## src/rtl/fetch_pkg.sv

```systemverilog
// Shared constants and the redirect-target helper for the instruction-fetch stage.
package fetch_pkg;

    localparam logic [1:0] PC_SEL_NONE   = 2'b00;
    localparam logic [1:0] PC_SEL_REG    = 2'b01;
    localparam logic [1:0] PC_SEL_BRANCH = 2'b10;
    localparam logic [1:0] PC_SEL_JUMP   = 2'b11;

    // Target arithmetic is done at 64 bits; callers zero-extend their XLEN
    // operands in and truncate the result back to XLEN. Truncation makes the
    // branch sum wrap modulo 2^XLEN. It also keeps the jump's upper bits
    // equal to pc4[XLEN-1:28].
    function automatic logic [63:0] calc_target(
        input logic [1:0]  sel,
        input logic [63:0] pc4,
        input logic [63:0] reg_tgt,
        input logic [15:0] imm,
        input logic [25:0] addr
    );
        logic [63:0] tgt;
        tgt = pc4;
        case (sel)
            PC_SEL_REG:    tgt = {reg_tgt[63:2], 2'b00};
            PC_SEL_BRANCH: tgt = pc4 + {{46{imm[15]}}, imm, 2'b00};
            PC_SEL_JUMP:   tgt = {pc4[63:28], addr, 2'b00};
            default:       tgt = pc4;
        endcase
        return tgt;
    endfunction

endpackage

```

## src/rtl/fetch_fifo.sv

```systemverilog
// Circular instruction buffer between the ROM response and decode.
// Flush has priority over push and pop.
module fetch_fifo #(
    parameter int WIDTH = 64,
    parameter int DEPTH = 2
) (
    input  logic                       clk,
    input  logic                       rst,
    input  logic                       push,
    input  logic                       pop,
    input  logic                       flush,
    input  logic [WIDTH-1:0]           wr_data,
    output logic [WIDTH-1:0]           rd_data,
    output logic                       empty,
    output logic                       full,
    output logic [$clog2(DEPTH+1)-1:0] count
);

    localparam int PW = (DEPTH > 1) ? $clog2(DEPTH) : 1;
    localparam int CW = $clog2(DEPTH + 1);

    logic [WIDTH-1:0] mem [DEPTH];
    logic [PW-1:0]    wr_ptr;
    logic [PW-1:0]    rd_ptr;
    logic [CW-1:0]    cnt;
    logic             do_push;
    logic             do_pop;

    // Pointers wrap explicitly so DEPTH need not be a power of two.
    function automatic logic [PW-1:0] bump(input logic [PW-1:0] p);
        return (p == PW'(DEPTH - 1)) ? '0 : p + PW'(1);
    endfunction

    assign empty   = (cnt == '0);
    assign full    = (cnt == CW'(DEPTH));
    assign do_pop  = pop && !empty;
    assign do_push = push && (!full || do_pop);
    assign rd_data = mem[rd_ptr];
    assign count   = cnt;

    // Pointer and occupancy bookkeeping.
    always_ff @(posedge clk or posedge rst) begin
        // NOTE: state registers use non-blocking assignments so every flop
        // samples pre-edge values, independent of statement order.
        if (rst) begin
            wr_ptr <= '0;
            rd_ptr <= '0;
            cnt    <= '0;
        end else if (flush) begin
            wr_ptr <= '0;
            rd_ptr <= '0;
            cnt    <= '0;
        end else begin
            if (do_push) wr_ptr <= bump(wr_ptr);
            if (do_pop)  rd_ptr <= bump(rd_ptr);
            cnt <= cnt + CW'(do_push) - CW'(do_pop);
        end
    end

    // Storage write at the tail.
    always_ff @(posedge clk) begin
        // NOTE: the storage array has no reset; only entries below count are
        // ever read, so clearing it would add reset fan-out for nothing.
        if (do_push && !flush) mem[wr_ptr] <= wr_data;
    end

endmodule

```

## src/rtl/fetch_unit.sv

```systemverilog
// Instruction-fetch stage: PC, ROM request/issue control, redirect target mux
// and the decode-facing instruction buffer.
module fetch_unit
    import fetch_pkg::*;
#(
    parameter int              XLEN      = 32,
    parameter int              ROM_AW    = 6,
    parameter int              BUF_DEPTH = 2,
    parameter logic [XLEN-1:0] RESET_PC  = '0
) (
    input  logic              clk,
    input  logic              rst,
    output logic              rom_en,
    output logic [ROM_AW-1:0] rom_addr,
    input  logic [31:0]       rom_data,
    output logic              inst_valid,
    input  logic              inst_ready,
    output logic [31:0]       inst_code,
    output logic [XLEN-1:0]   inst_pc4,
    input  logic              redir_valid,
    input  logic [1:0]        redir_sel,
    input  logic [XLEN-1:0]   redir_pc4,
    input  logic [XLEN-1:0]   redir_reg,
    input  logic [15:0]       redir_imm,
    input  logic [25:0]       redir_addr,
    output logic              misalign
);

    localparam int FW = 32 + XLEN;
    localparam int CW = $clog2(BUF_DEPTH + 1);

    logic [XLEN-1:0] pc_q;
    logic            run_q;
    logic            inflight_q;
    logic            misalign_q;
    logic            eff_redir;
    logic            pop;
    logic            issue;
    logic [XLEN-1:0] target;
    logic [FW-1:0]   head;
    logic            fifo_empty;
    logic            fifo_full;
    logic [CW-1:0]   fifo_count;

    assign eff_redir = redir_valid && (redir_sel != PC_SEL_NONE);
    assign pop       = inst_valid && inst_ready;
    assign target    = XLEN'(calc_target(redir_sel, 64'(redir_pc4), 64'(redir_reg),
                                         redir_imm, redir_addr));

    // Issue a ROM read only when the buffer can take the reply; a redirect
    // cycle never issues because its PC is already wrong-path.
    always_comb begin
        int occupancy;
        // NOTE: every always_comb output gets a default first so no path
        // leaves it unassigned and a latch is never inferred.
        issue     = 1'b0;
        occupancy = int'(fifo_count) + int'(inflight_q) - int'(pop);
        if (run_q && !eff_redir && (occupancy < BUF_DEPTH) && !(fifo_full && !pop))
            issue = 1'b1;
    end

    // PC, start-up, in-flight and misalign state.
    always_ff @(posedge clk or posedge rst) begin
        if (rst) begin
            pc_q       <= RESET_PC;
            run_q      <= 1'b0;
            inflight_q <= 1'b0;
            misalign_q <= 1'b0;
        end else begin
            run_q      <= 1'b1;
            inflight_q <= issue;
            misalign_q <= eff_redir && (redir_sel == PC_SEL_REG) && (redir_reg[1:0] != 2'b00);
            if (eff_redir)  pc_q <= target;
            else if (issue) pc_q <= pc_q + XLEN'(4);
        end
    end

    // The reply's pc4 equals pc_q: pc advanced by 4 when the word was issued,
    // and any redirect since then also flushes the reply.
    fetch_fifo #(
        .WIDTH(FW),
        .DEPTH(BUF_DEPTH)
    ) u_fifo (
        .clk    (clk),
        .rst    (rst),
        .push   (inflight_q),
        .pop    (pop),
        .flush  (eff_redir),
        .wr_data({rom_data, pc_q}),
        .rd_data(head),
        .empty  (fifo_empty),
        .full   (fifo_full),
        .count  (fifo_count)
    );

    assign rom_en     = issue;
    assign rom_addr   = pc_q[ROM_AW+1:2];
    assign inst_valid = !fifo_empty;
    assign inst_code  = fifo_empty ? 32'h0 : head[FW-1:XLEN];
    assign inst_pc4   = fifo_empty ? '0 : head[XLEN-1:0];
    assign misalign   = misalign_q;

endmodule

```

## config.mk

```make
export PLATFORM = ihp-sg13g2
export DESIGN_NAME = fetch_unit
export DESIGN_NICKNAME = d
export VERILOG_FILES = /design/src/rtl/fetch_pkg.sv /design/src/rtl/fetch_fifo.sv /design/src/rtl/fetch_unit.sv
export SDC_FILE = /design/constraint.sdc
export NUM_CORES = 1
export LEC_CHECK = 0
export BUFFER_PORTS_ARGS = -buffer_cell sg13g2_buf_2
export CORE_ASPECT_RATIO = 1.25
export CORE_UTILIZATION = 55
export DETAILED_ROUTE_END_ITERATION = 6
export HOLD_SLACK_MARGIN = 0.1
export PLACE_DENSITY = 0.8
export RECOVER_POWER = 50
export SYNTH_ARGS = -nofsm -noshare
export SYNTH_HDL_FRONTEND = slang
export SYNTH_HIERARCHICAL = 1
export SYNTH_SLANG_ARGS = --single-unit
```

## constraint.sdc

```tcl
create_clock -name clk -period 2.78 [get_ports clk]
set_clock_uncertainty 0.05 [all_clocks]
set_input_delay 0.417 -clock clk [delete_from_list [all_inputs] [get_ports clk]]
set_output_delay 0.417 -clock clk [all_outputs]
set_load 0.02 [all_outputs]
```

; Word level (Yosys, flattened, before mapping)
; Memories as Yosys holds them, arrays and structs flattened.
; Cells that the tools add are included.
[totals]
register_bits = 39
ramBits = 128
input_bits = 144
output_inout_bits = 73
memories = 1
[classes]
add_sub_neg = 8
n_lt_le_gt_ge = 1
n_eq_ne = 4
muxes = 15
n_reduce_logical = 23
[mem_list]
columns = memory, words, word_bits, read_ports, rd_ports_with_merged_regs, write_ports, line_no
row1 = u_fifo.mem, 2, 64, 1, 0, 1, fetch_fifo.sv:22  ; logic [WIDTH-1:0] mem [DEPTH];
[op_table]
columns = cell, count
row1 = two-way mux 32 bit, 4
row2 = one-hot mux 32 bit (3 select lines), 1
row3 = adder 32 x 18 -> 32 bit, 1
row4 = "adder 32 x 3 -> 32 bit, second input constant", 1
row5 = logical AND 1 bit, 11
row6 = nonzero test 2 bit, 5
row7 = two-way mux 1 bit, 9
row8 = "== test 2 bit, second input constant", 3
row9 = zero test 1 bit, 5
row10 = "less-than comparator 4 x 3 -> 1 bit, second input constant", 1
row11 = subtractor 3 x 1 -> 4 bit, 1
row12 = adder 2 x 1 -> 3 bit, 1
row13 = "adder 1 bit, second input constant", 2
row14 = adder 2 x 1 -> 2 bit, 1
row15 = "== test 2 x 1 -> 1 bit, second input constant", 1
row16 = zero test 2 bit, 1
row17 = two-way mux 2 bit, 1
row18 = subtractor 2 x 1 -> 2 bit, 1
row19 = logical OR 1 bit, 1

; Longest topological paths before layout
; Gate-level depths: netlist of the first run.
[logic_depth]
ltp_word = 10
ltp_mapped = 14

; By module
; The synthesis of the first run kept the hierarchy.
[by_module_without_submodules]
columns = module, instances, cells_per_inst, area_per_inst_um2
row1 = fetch_fifo, 1, 374, 10607.0
row2 = fetch_unit, 1, 717, 8189.0

; Worst setup path after synthesis of the first run
; Ideal clock, no wire load.
[synth_timing]
path_type = input to register
from = input port redir_imm[3]
to = register pc_q[31]
arrival_time_ns = 2.012
path_slack_ns = 0.579
cell_stages = 13
path_buffers = 3
path_cell_list = buf_1 nor2_1 or3_1 o21ai_1 buf_2 a221oi_1 o21ai_1 buf_2 nand2_1 a221oi_1 mux2_1 mux2_1 a221oi_1
[synth_between]
elab_chain_cells = 3
[synth_rtl]
columns = element, line_no
row1 = "start, declared", fetch_unit.sv:24  ; input logic [15:0] redir_imm,
row2 = adder 32 x 18 -> 32 bit, fetch_pkg.sv:24  ; PC_SEL_BRANCH: tgt = pc4 + {{46{imm[15]}}, imm, 2'b00};
row3 = one-hot mux 32 bit (3 select lines), fetch_pkg.sv:22  ; case (sel)
row4 = two-way mux 32 bit, fetch_unit.sv:73  ; if (eff_redir) pc_q <= target;
row5 = "end signal, assigned", fetch_unit.sv:73
row6 = "end signal, assigned", fetch_unit.sv:74  ; else if (issue) pc_q <= pc_q + XLEN'(4);
row7 = "end, declared", fetch_unit.sv:32  ; logic [XLEN-1:0] pc_q;
; Every way passes these cells.
; A chain may end at the register's enable or synchronous reset.

; Worst setup path in the final report of the first run
[layout_timing]
from = register u_fifo.cnt[1], in the netlist u_fifo/count[1]
to = output port rom_en
[layout_between]
elab_chain_cells = 8
word_cells_on_any_way = 13
[layout_rtl]
columns = element, line_no
row1 = "start, declared", fetch_fifo.sv:25  ; logic [CW-1:0] cnt;
row2 = "start signal, assigned", fetch_fifo.sv:56  ; cnt <= cnt + CW'(do_push) - CW'(do_pop);
row3 = zero test 2 bit *, fetch_fifo.sv:34  ; assign empty = (cnt == '0);
row4 = net fifo_empty, fetch_unit.sv:41  ; logic fifo_empty;
row5 = zero test 1 bit *, fetch_unit.sv:98  ; assign inst_valid = !fifo_empty;
row6 = logical AND 1 bit *, fetch_unit.sv:46  ; assign pop = inst_valid && inst_ready;
row7 = net pop, fetch_unit.sv:37  ; logic pop;
row8 = subtractor 3 x 1 -> 4 bit or zero test 1 bit (tied branches), "fetch_unit.sv:57, fetch_unit.sv:58"
row9 = less-than comparator 4 x 3 -> 1 bit or logical AND 1 bit (tied branches), fetch_unit.sv:58  ; if (run_q && !eff_redir && (occupancy < BUF_DEPTH) && !(fifo_full && !pop))
row10 = logical AND 1 bit or zero test 1 bit (tied branches), fetch_unit.sv:58
row11 = logical AND 1 bit *, fetch_unit.sv:58
row12 = two-way mux 1 bit *, fetch_unit.sv:58
row13 = "end, declared", fetch_unit.sv:13  ; output logic rom_en,
; Mark *: on every way through the listed nets, which the timed path passes. The rest lies on a longest branch.

==> impl_metrics.tcl, run 1 <==
set metrics [dict create \
    rows 54 \
    rrSetupSlack_ns 0.39 \
    comb_power_share_pct 24.3 \
    worst_ir_drop_vdd_mv 6.031 \
    outcome "complete, but fails checks" \
    hpwl_um 30890 \
    overflow 0 \
    top_level_ports 217 \
    portBuffers 216 \
    core_area_mm2 0.03361 \
    cp-start-kind "flop" \
    synth.distinct_cells 34 \
    period_minus_slack_ns 2.413 \
    vias 8783 \
    synth_cells 1091 \
    routed_via_density 5.899 \
    pwr-share-clk_pct 25.6 \
    numCtsBuffers 49 \
    cp_max_fo 8 \
    track_usage_pct 10.70 \
    dp_slack_ns 0.2472 \
    cp_slowest_cell "o21ai_1" \
    hold_viol 0 \
    synth_top_area_share_pct 43.53 \
    slowest_delay_ns 0.40 \
    synth_area_leaders "dfrbpq_1 (44%), mux2_1 (20%), o21ai_1 (4.0%)" \
    synth_seq_cells 167 \
    p_int_mw 7.574 \
    cts_resized 0 \
    die_area_mm2 0.04842 \
    critPathArrivalTime_ns 1.95 \
    cts_setup_buffers 0 \
    r2r-start "pc_q[3]" \
    areaGrowthSynthToFinish_pct 21.93 \
    synth.most_common_cell "mux2_1" \
    slew_viol_final 0 \
    min_period_over_period_pct 86.79 \
    pwr-share-seq_pct 50.1 \
    antenna_cells 0 \
    power_mw 9.799 \
    root_buffer "buf_8" \
    power.switching_mw 2.224 \
    cts.path.max_buffers 3 \
    grt_pass1_vias 9055 \
    clkTransAtPathRegs_ns 0.03 \
    grt_max_degree 17 \
    drt-total-wl_um 39120 \
    p_leak_nw 828.4 \
    min_path_cells 3 \
    cts_sinks 167 \
    r2r-end "pc_q[31]" \
    cts_hold_buf 0 \
    setup-violations-final 0 \
    reg2regPathDepth 10 \
    ys_top_cells_by_count "mux2_1 (206), dfrbpq_1 (167), o21ai_1 (83), nor2b_1 (71), nor2_1 (70)" \
    synthFlopType "dfrbpq_1" \
    synth_area_leader_cell "dfrbpq_1" \
    cp-end-kind "primary output" \
    slew_headroom_pct 72.31 \
    ant_nets 0 \
    die_h_um 241.7 \
    fmax_mhz 414.5 \
    antenna_found_initial 0 \
    die_x_um 200.4 \
    start_util_pct 55.93 \
    drt-wirelength-per-cell_um 26.27 \
    first_pass_iters 5 \
    fin_nets 1628 \
    power_density_mw_per_mm2 427.6 \
    drc 0 \
    post_dp_cell_area_mm2 0.02143 \
    gp_congestion 0.6115 \
    crit_type "reg2out" \
    yosysSeqAreaShare_pct 43.53 \
    n_tap_cell 0 \
    drt_iter0_drc 566 \
    crit_required_ns 2.31 \
    tns_ns 0 \
    final_area_mm2 0.02292 \
    crit_path_frequent_cell "nor2_1" \
    violations "fanout limit" \
    htree_levels 5 \
    crit_chain "nor2_1 -> nor2b_1 -> nand2b_1 -> a21oi_1 -> o21ai_1 -> nor2_1 -> buf_2" \
    synth_area_mm2 0.01880 \
    syn_avg_cell_area_um2 17.23 \
    drive_gt1_share_pct 17.66 \
    drv_fanout 1 \
    holdCritStartpoint "redir_reg[1]" \
    max_slew.worst_pin.slew_ns 0.6943 \
    grt_pass1_wl_um 60870 \
    hold_path.class "in2reg" \
    switching_share_pct 22.70 \
    tritoncts "built" \
    rsz0062_at_grt "false" \
    clk_latency_ns 0.36 \
    worstHoldEndpoint "misalign" \
    maxCapViolCount 0 \
    synth_warnings 4 \
    final.setup.worst_slack_ns 0.3673 \
]
## worst max-delay path by stage
stage	from	slack (ns)	depth (start not counted)	endpoint
2_1_floorplan	redir_imm[3]	0.58	13	pc_q[31]
3_3_place_gp	redir_pc4[2]	0.32	11	pc_q[31]
3_5_place_dp	redir_pc4[2]	0.25	11	pc_q[31]
4_1_cts	u_fifo/count[1]	0.34	7	rom_en
5_1_grt	u_fifo/count[1]	0.15	7	rom_en
6_report	u_fifo/count[1]	0.37	7	rom_en
## flip-flops by register name (all words and copies together) (netlist names)
signal and count:
u_fifo/mem 128, pc_q 32, u_fifo/count 2, inflight_q 1
misalign 1, run_q 1, u_fifo/rd_ptr 1, u_fifo/wr_ptr 1
## kinds of logic (layout without fill, tap and decap cells)
kind of cell	Yosys count	after routing	share of synthesized area, %
other	2	129	0.07723
XOR/XNOR	47	47	3.630
AO/OA/AOI/OAI	190	190	10.17
flip-flops	167	167	43.53
buffers and inverters	123	394	5.850
multiplexers	206	206	19.89
AND/OR/NAND/NOR	356	356	16.86
## power by group through the flow
stage                     registers [mW]  clock network (mW)  logic [mW]
after floorplan                     4.77                   0        1.81
after global placement              4.88                   0        2.35
after detailed placement            4.93                   0        2.39
after CTS                           4.92                2.53        2.42
after global routing                5.00                2.63        2.59
final                               4.91                2.50        2.39
## critical path: cells and delay by family (launching register included)
family / cells / cell delay, ns
AO/OA/AOI/OAI: 2 / 0.47
buffers and inverters: 1 / 0.14
flip-flops: 1 / 0.18
AND/OR/NAND/NOR: 4 / 0.79
## metal layers
metal	vias up	part of all wire, %	wire [um]	GRT usage [%]
Metal3	219	45	17700	17.27
Metal2	3968	52	20170	26.05
Metal4	2	3.2	1237	0.2427
Metal1	4594	-	-	-
Metal5	-	0.0077	3	0
## layout by cell type, fill, tap and decap left out, drive strengths merged
| master | Yosys | layout |
|---|---|---|
| buf | 88 | 352 |
| mux2 | 206 | 206 |
| dfrbpq | 167 | 167 |
| tiehi | 2 | 129 |
| o21ai | 83 | 83 |
| nor2b | 73 | 73 |
| nor2 | 70 | 70 |
| nand2 | 58 | 58 |
| a21oi | 46 | 46 |
| inv | 35 | 42 |
| a22oi | 33 | 33 |
| xnor2 | 33 | 33 |
| nand2b | 30 | 30 |
| nand3 | 28 | 28 |
| nor3 | 25 | 25 |
| and2 | 17 | 17 |
| a221oi | 15 | 15 |
| xor2 | 14 | 14 |
| a21o | 13 | 13 |
| or2 | 13 | 13 |
| nand4 | 12 | 12 |
| and3 | 12 | 12 |
| and4 | 7 | 7 |
| nor4 | 5 | 5 |
| or3 | 3 | 3 |
| nand3b | 3 | 3 |
## through the flow
stage | instances | hold slack (ns) | util, %
after global routing | 1489 | 0.1668 | 68.20
after floorplan | 1218 | 0.2395 | -
after CTS | 1489 | 0.1615 | 68.35
after detailed placement | 1433 | 0.2604 | 63.76
final | 1489 | 0.1834 | 68.20
after global placement | 1433 | 0.2577 | 63.76
## cell type report
class                      count  area, um^2
timing repair buffer         303        2582
inverter                      35       190.5
clock buffer                  49        1504
sequential                   167        8181
multi-input combinational    799        9487
clock inverter                 7       38.10
tie                          129       936.2
fill                        1595       10690
Note: power is estimated with default switching activity, not from simulation.
==> run 2: changes to the inputs <==
--- a/config.mk
+++ b/config.mk
@@ -6,7 +6,6 @@
 export NUM_CORES = 1
 export LEC_CHECK = 0
 export BUFFER_PORTS_ARGS = -buffer_cell sg13g2_buf_2
-export CORE_ASPECT_RATIO = 1.25
 export CORE_UTILIZATION = 55
 export DETAILED_ROUTE_END_ITERATION = 6
 export HOLD_SLACK_MARGIN = 0.1
==> run 2 against run 1 <==
The run still ends with fanout limit unresolved. Critical path type is now reg2reg. Critical path depth is 3 higher. Core utilization is 0.35 points higher. Critical endpoint is now pc_q[31]. Routed wire length is 2.3% lower. Largest cell class unchanged. Final area hardly changed.
==> impl_metrics.tcl, run 2 (synthesized netlist as in run 1, its figures left out) <==
set metrics [dict create \
    outcome "complete, but fails checks" \
    violations "fanout limit" \
    period_minus_slack_ns 2.383 \
    fmax_mhz 419.6 \
    cts_setup_buffers 0 \
    ant_nets 0 \
    antenna_found_initial 0 \
    start_util_pct 56.21 \
    slew_headroom_pct 76.41 \
    hold_path.class "in2reg" \
    final.setup.worst_slack_ns 0.3967 \
    tns_ns 0 \
    n_tap_cell 0 \
    clkTransAtPathRegs_ns 0.03 \
    cp-end-kind "flop" \
    portBuffers 216 \
    regMostFlops "u_fifo/mem" \
    dp_slack_ns 0.2798 \
    areaGrowthSynthToFinish_pct 21.97 \
    hpwl_um 30350 \
    grt_max_degree 17 \
    cts_sinks 167 \
    critPathTopFamily "simple AND/OR/NAND/NOR gates" \
    hold_viol 0 \
    cp_slowest_cell "nor4_2" \
    crit_required_ns 2.96 \
    crit_chain "and4_1 -> nand4_1 -> nor4_2 -> and3_1 -> and2_2 -> nand4_1 -> or2_1 -> nor2_1 -> xnor2_1 -> a221oi_1" \
    crit_path_frequent_cell "nand4_1" \
    numCtsBuffers 49 \
    power_density_mw_per_mm2 426.3 \
    crit_type "reg2reg" \
    fillers 1584 \
    drc 0 \
    drv_fanout 1 \
    root_buffer "buf_8" \
    critPathArrivalTime_ns 2.56 \
    grt_pass1_vias 9059 \
    p_leak_nw 817.8 \
    setup-violations-final 0 \
    core_area_mm2 0.03344 \
    final_util_pct 68.55 \
    maxCapViolCount 0 \
    die_x_um 219.9 \
    overflow 0 \
    final-seq-area_mm2 0.008181 \
    cp.buffers_inverters 0 \
    slew_viol_final 0 \
    first_pass_iters 4 \
    max_slew.worst_pin.slew_ns 0.5916 \
    cts.path.max_buffers 3 \
    grt_pass1_wl_um 59460 \
    vias 8647 \
    worst_ir_drop_vdd_mv 8.611 \
    rsz0062_at_grt "false" \
    fin_nets 1631 \
    tritoncts "built" \
    cp-start-kind "flop" \
    track_usage_pct 10.50 \
    die_area_mm2 0.04834 \
    clk_latency_ns 0.37 \
    largest_reg_flops 128 \
    top_level_ports 217 \
    drt-wirelength-per-cell_um 25.62 \
    cp_max_fo 6 \
    drt_iter0_drc 426 \
    rows 48 \
    gp_congestion 0.6108 \
    final_cell_mix "mux2_1 (206), buf_2 (199), dfrbpq_1 (167)" \
    routed_via_density 5.796 \
    htree_levels 5 \
    drt-total-wl_um 38230 \
    die_h_um 219.9 \
    slowest_delay_ns 0.33 \
    min_period_over_period_pct 85.73 \
    final_common_cell "mux2_1" \
    multi_input_area_mm2 0.009487 \
    antenna_cells 0 \
    drive_gt1_share_pct 17.09 \
    cts_resized 0 \
    cts_hold_buf 0 \
]
[run 2: final cells by class]
class | count | share of cell area (%)
clock buffer | 49 | 6.561
clock inverter | 7 | 0.1662
inverter | 35 | 0.8310
multi-input combinational | 799 | 41.38
sequential | 167 | 35.68
tie | 129 | 4.084
timing repair buffer | 306 | 11.29
[run 2: where the power goes]
part / internal, mW / switching [mW]
Clock: 1.71 / 0.783
Combinational: 1.35 / 1.04
Sequential: 4.51 / 0.384
[run 2: routing by layer]
| metal | wire length (um) | global-route usage [%] | up-vias |
|---|---|---|---|
| Metal5 | 0 | 0 | - |
| Metal4 | 639 | 0.01822 | 0 |
| Metal3 | 18110 | 17.73 | 135 |
| Metal2 | 19480 | 24.92 | 3904 |
| Metal1 | - | - | 4608 |
[run 2: worst paths after layout]
check | slack [ns] | start | to | depth (start not counted)
setup / recovery | 0.40 | pc_q[5] | pc_q[31] | 10
hold / removal | 0.18 | redir_pc4[0] | pc_q[0] | 3
setup reg to reg | 0.40 | pc_q[5] | pc_q[31] | 10
hold reg to reg | 0.26 | u_fifo/mem[1][42] | u_fifo/mem[1][42] | 1
max in group asynchronous | 1.82 | rst | pc_q[1] | 4
min in group asynchronous | 0.28 | rst | run_q | 2
[run 2: worst reg2reg max path, delay by kind of cell, from the launching register on]
| kind | cells | stage delay (ns) |
|---|---|---|
| compound gates | 1 | 0.15 |
| simple gates | 8 | 1.68 |
| flops | 1 | 0.28 |
| xor+xnor | 1 | 0.09 |
[run 2: per-stage QoR]
step / std cells / instance area [um^2] / total power [mW] / hold slack (ns)
final: 1492 / 22930 / 9.773 / 0.1786
after global routing: 1492 / 22930 / 10.20 / 0.1551
after CTS: 1492 / 22990 / 9.844 / 0.1613
after detailed placement: 1436 / 21440 / 7.320 / 0.2591
after global placement: 1436 / 21440 / 7.233 / 0.2582
after floorplan: 1218 / 19720 / 6.583 / 0.2395
==> run 3: changes to the inputs <==
--- a/config.mk
+++ b/config.mk
@@ -6,8 +6,10 @@
 export NUM_CORES = 1
 export LEC_CHECK = 0
 export BUFFER_PORTS_ARGS = -buffer_cell sg13g2_buf_2
+export CAP_MARGIN = 20
 export CORE_UTILIZATION = 55
 export DETAILED_ROUTE_END_ITERATION = 6
+export GPL_TIMING_DRIVEN = 0
 export HOLD_SLACK_MARGIN = 0.1
 export PLACE_DENSITY = 0.8
 export RECOVER_POWER = 50
==> constraint.sdc (replaced) <==
create_clock -name clk -period 2.78 [get_ports clk]
set_clock_uncertainty 0.05 [all_clocks]
set_input_delay 0.417 -clock clk [delete_from_list [all_inputs] [get_ports clk]]
set_output_delay 0.417 -clock clk [all_outputs]
set_load 0.005 [all_outputs]
==> run 3 against run 2 <==
The flow still finishes with violations (fanout limit). Final area grew 1.8%. Clock-buffer cell count is the same. Critical path depth grew 5. Largest cell class unchanged. Clock power is essentially flat.
==> impl_metrics.tcl, run 3 (synthesized netlist as in run 1, its figures left out) <==
set metrics [dict create \
    final_cell_mix "mux2_1 (206), buf_2 (176), dfrbpq_1 (167)" \
    tns_ns 0 \
    rsz0062_at_grt "false" \
    clk_latency_ns 0.38 \
    outcome "complete, but fails checks" \
    cp_max_fo 8 \
    slew_viol_final 0 \
    drt-total-wl_um 42410 \
    crit_chain "buf_2 -> nor2_1 -> buf_1 -> nor2b_2 -> nand2b_1 -> a21oi_1 -> o21ai_1 -> buf_2 -> buf_2 -> buf_1 -> buf_2 -> buf_2 -> buf_4 -> nor2_2 -> buf_2" \
    pwr-share-seq_pct 50.6 \
    areaGrowthSynthToFinish_pct 24.17 \
    grt_pass1_wl_um 63380 \
    rows 48 \
    hold_viol 0 \
    slew_headroom_pct 82.63 \
    max_slew.worst_pin.slew_ns 0.4354 \
    track_usage_pct 11.41 \
    power_density_mw_per_mm2 415.7 \
    start_util_pct 56.21 \
    fin_nets 1674 \
    cts_hold_buf 0 \
    worst_ir_drop_vdd_mv 5.539 \
    numCtsBuffers 49 \
    dp_slack_ns -0.09184 \
    cp-start-kind "flop" \
    drt-wirelength-per-cell_um 27.63 \
    vias 9108 \
    first_pass_iters 5 \
    p_leak_nw 797.9 \
    top_level_ports 217 \
    comb_power_share_pct 23.5 \
    setup-violations-final 0 \
    final_util_pct 69.79 \
    routed_via_density 5.934 \
    fmax_mhz 381.0 \
    cp-end-kind "primary output" \
    gp_congestion 0.6161 \
    largest_reg_flops 128 \
    drt_iter0_drc 590 \
    hold_path.class "in2reg" \
    htree_levels 5 \
    antenna_cells 0 \
    core_area_mm2 0.03344 \
    p_int_mw 7.606 \
    slowest_delay_ns 0.18 \
    switching_share_pct 21.60 \
    clkTransAtPathRegs_ns 0.03 \
    crit_path_frequent_cell "buf_2" \
    root_buffer "buf_8" \
    final_common_cell "mux2_1" \
    cts.path.max_buffers 3 \
    drv_fanout 1 \
    die_area_mm2 0.04834 \
    hpwl_um 33330 \
    portBuffers 199 \
    crit_required_ns 2.31 \
    min_period_over_period_pct 94.40 \
    antenna_found_initial 0 \
    ant_nets 0 \
    die_x_um 219.9 \
    cp.buffers_inverters 9 \
    period_minus_slack_ns 2.624 \
    power.switching_mw 2.096 \
    crit_type "reg2out" \
    critPathArrivalTime_ns 2.16 \
    cts_sinks 167 \
    drc 0 \
    tritoncts "built" \
    cp_slowest_cell "dfrbpq_1" \
    violations "fanout limit" \
    grt_pass1_vias 9177 \
    critPathTopFamily "buffers and inverters" \
    final.setup.worst_slack_ns 0.1556 \
    die_h_um 219.9 \
    overflow 0 \
    regMostFlops "u_fifo/mem" \
    n_tap_cell 0 \
    maxCapViolCount 0 \
    pwr-share-clk_pct 25.9 \
    drive_gt1_share_pct 15.77 \
    grt_max_degree 17 \
]
## run 3: metal layers
metal | up-vias | wire, um | global-route usage [%]
Metal1 | 4700 | - | -
Metal2 | 4105 | 21190 | 28.45
Metal5 | - | 3 | 0
Metal4 | 2 | 2221 | 0.1639
Metal3 | 301 | 18990 | 18.10
## run 3: layout make-up
| type | instances | area [um^2] |
|---|---|---|
| clock buffers | 49 | 1504 |
| multi-input cells | 799 | 9484 |
| plain buffers | 88 | 791.1 |
| repair buffers | 261 | 2215 |
| inverters | 35 | 190.5 |
| clock inverters | 7 | 38.10 |
| fillers | 1557 | 10100 |
| flip-flops and latches | 167 | 8181 |
| tie cells | 129 | 936.2 |
## run 3: power by group through the flow
stage               clock network [mW]  logic [mW]  registers (mW)
CTS                               2.53        2.33            4.92
global placement                     0        2.19            4.87
detailed placement                   0        2.29            4.93
floorplan                            0        1.61            4.77
finish                            2.51        2.28            4.91
global route                      2.65        2.49            4.99
## run 3: path summary, 6_finish.rpt
path | startpoint | to | slack, ns | cells past startpoint
worst min register to register | u_fifo/mem[0][1] | u_fifo/mem[0][1] | 0.26 | 1
worst max-delay path | u_fifo/count[0] | rom_en | 0.16 | 15
max in group asynchronous | rst | pc_q[10] | 1.72 | 5
min in group asynchronous | rst | u_fifo/wr_ptr | 0.30 | 2
worst max register to register | pc_q[3] | pc_q[30] | 0.18 | 12
worst min-delay path | rom_data[2] | u_fifo/mem[0][34] | 0.19 | 2
## run 3: through the flow
stage	area (um^2)	std cells	hold WS (ns)	power, mW
after global placement	21520	1417	0.2577	7.061
after floorplan	19720	1218	0.2395	6.386
after global routing	23340	1535	0.1461	10.13
after CTS	23520	1534	0.1664	9.770
after detailed placement	21970	1478	0.2593	7.215
final	23340	1535	0.1855	9.702
## run 3: repair_timing
| action | in CTS | in global routing |
|---|---|---|
| setup endpoints to repair | 1 | 1 |
| setup buffers | 0 | 1 |
| gates resized for setup | 5 | 3 |
| pin swaps | 0 | 1 |
| gates cloned | 0 | 0 |
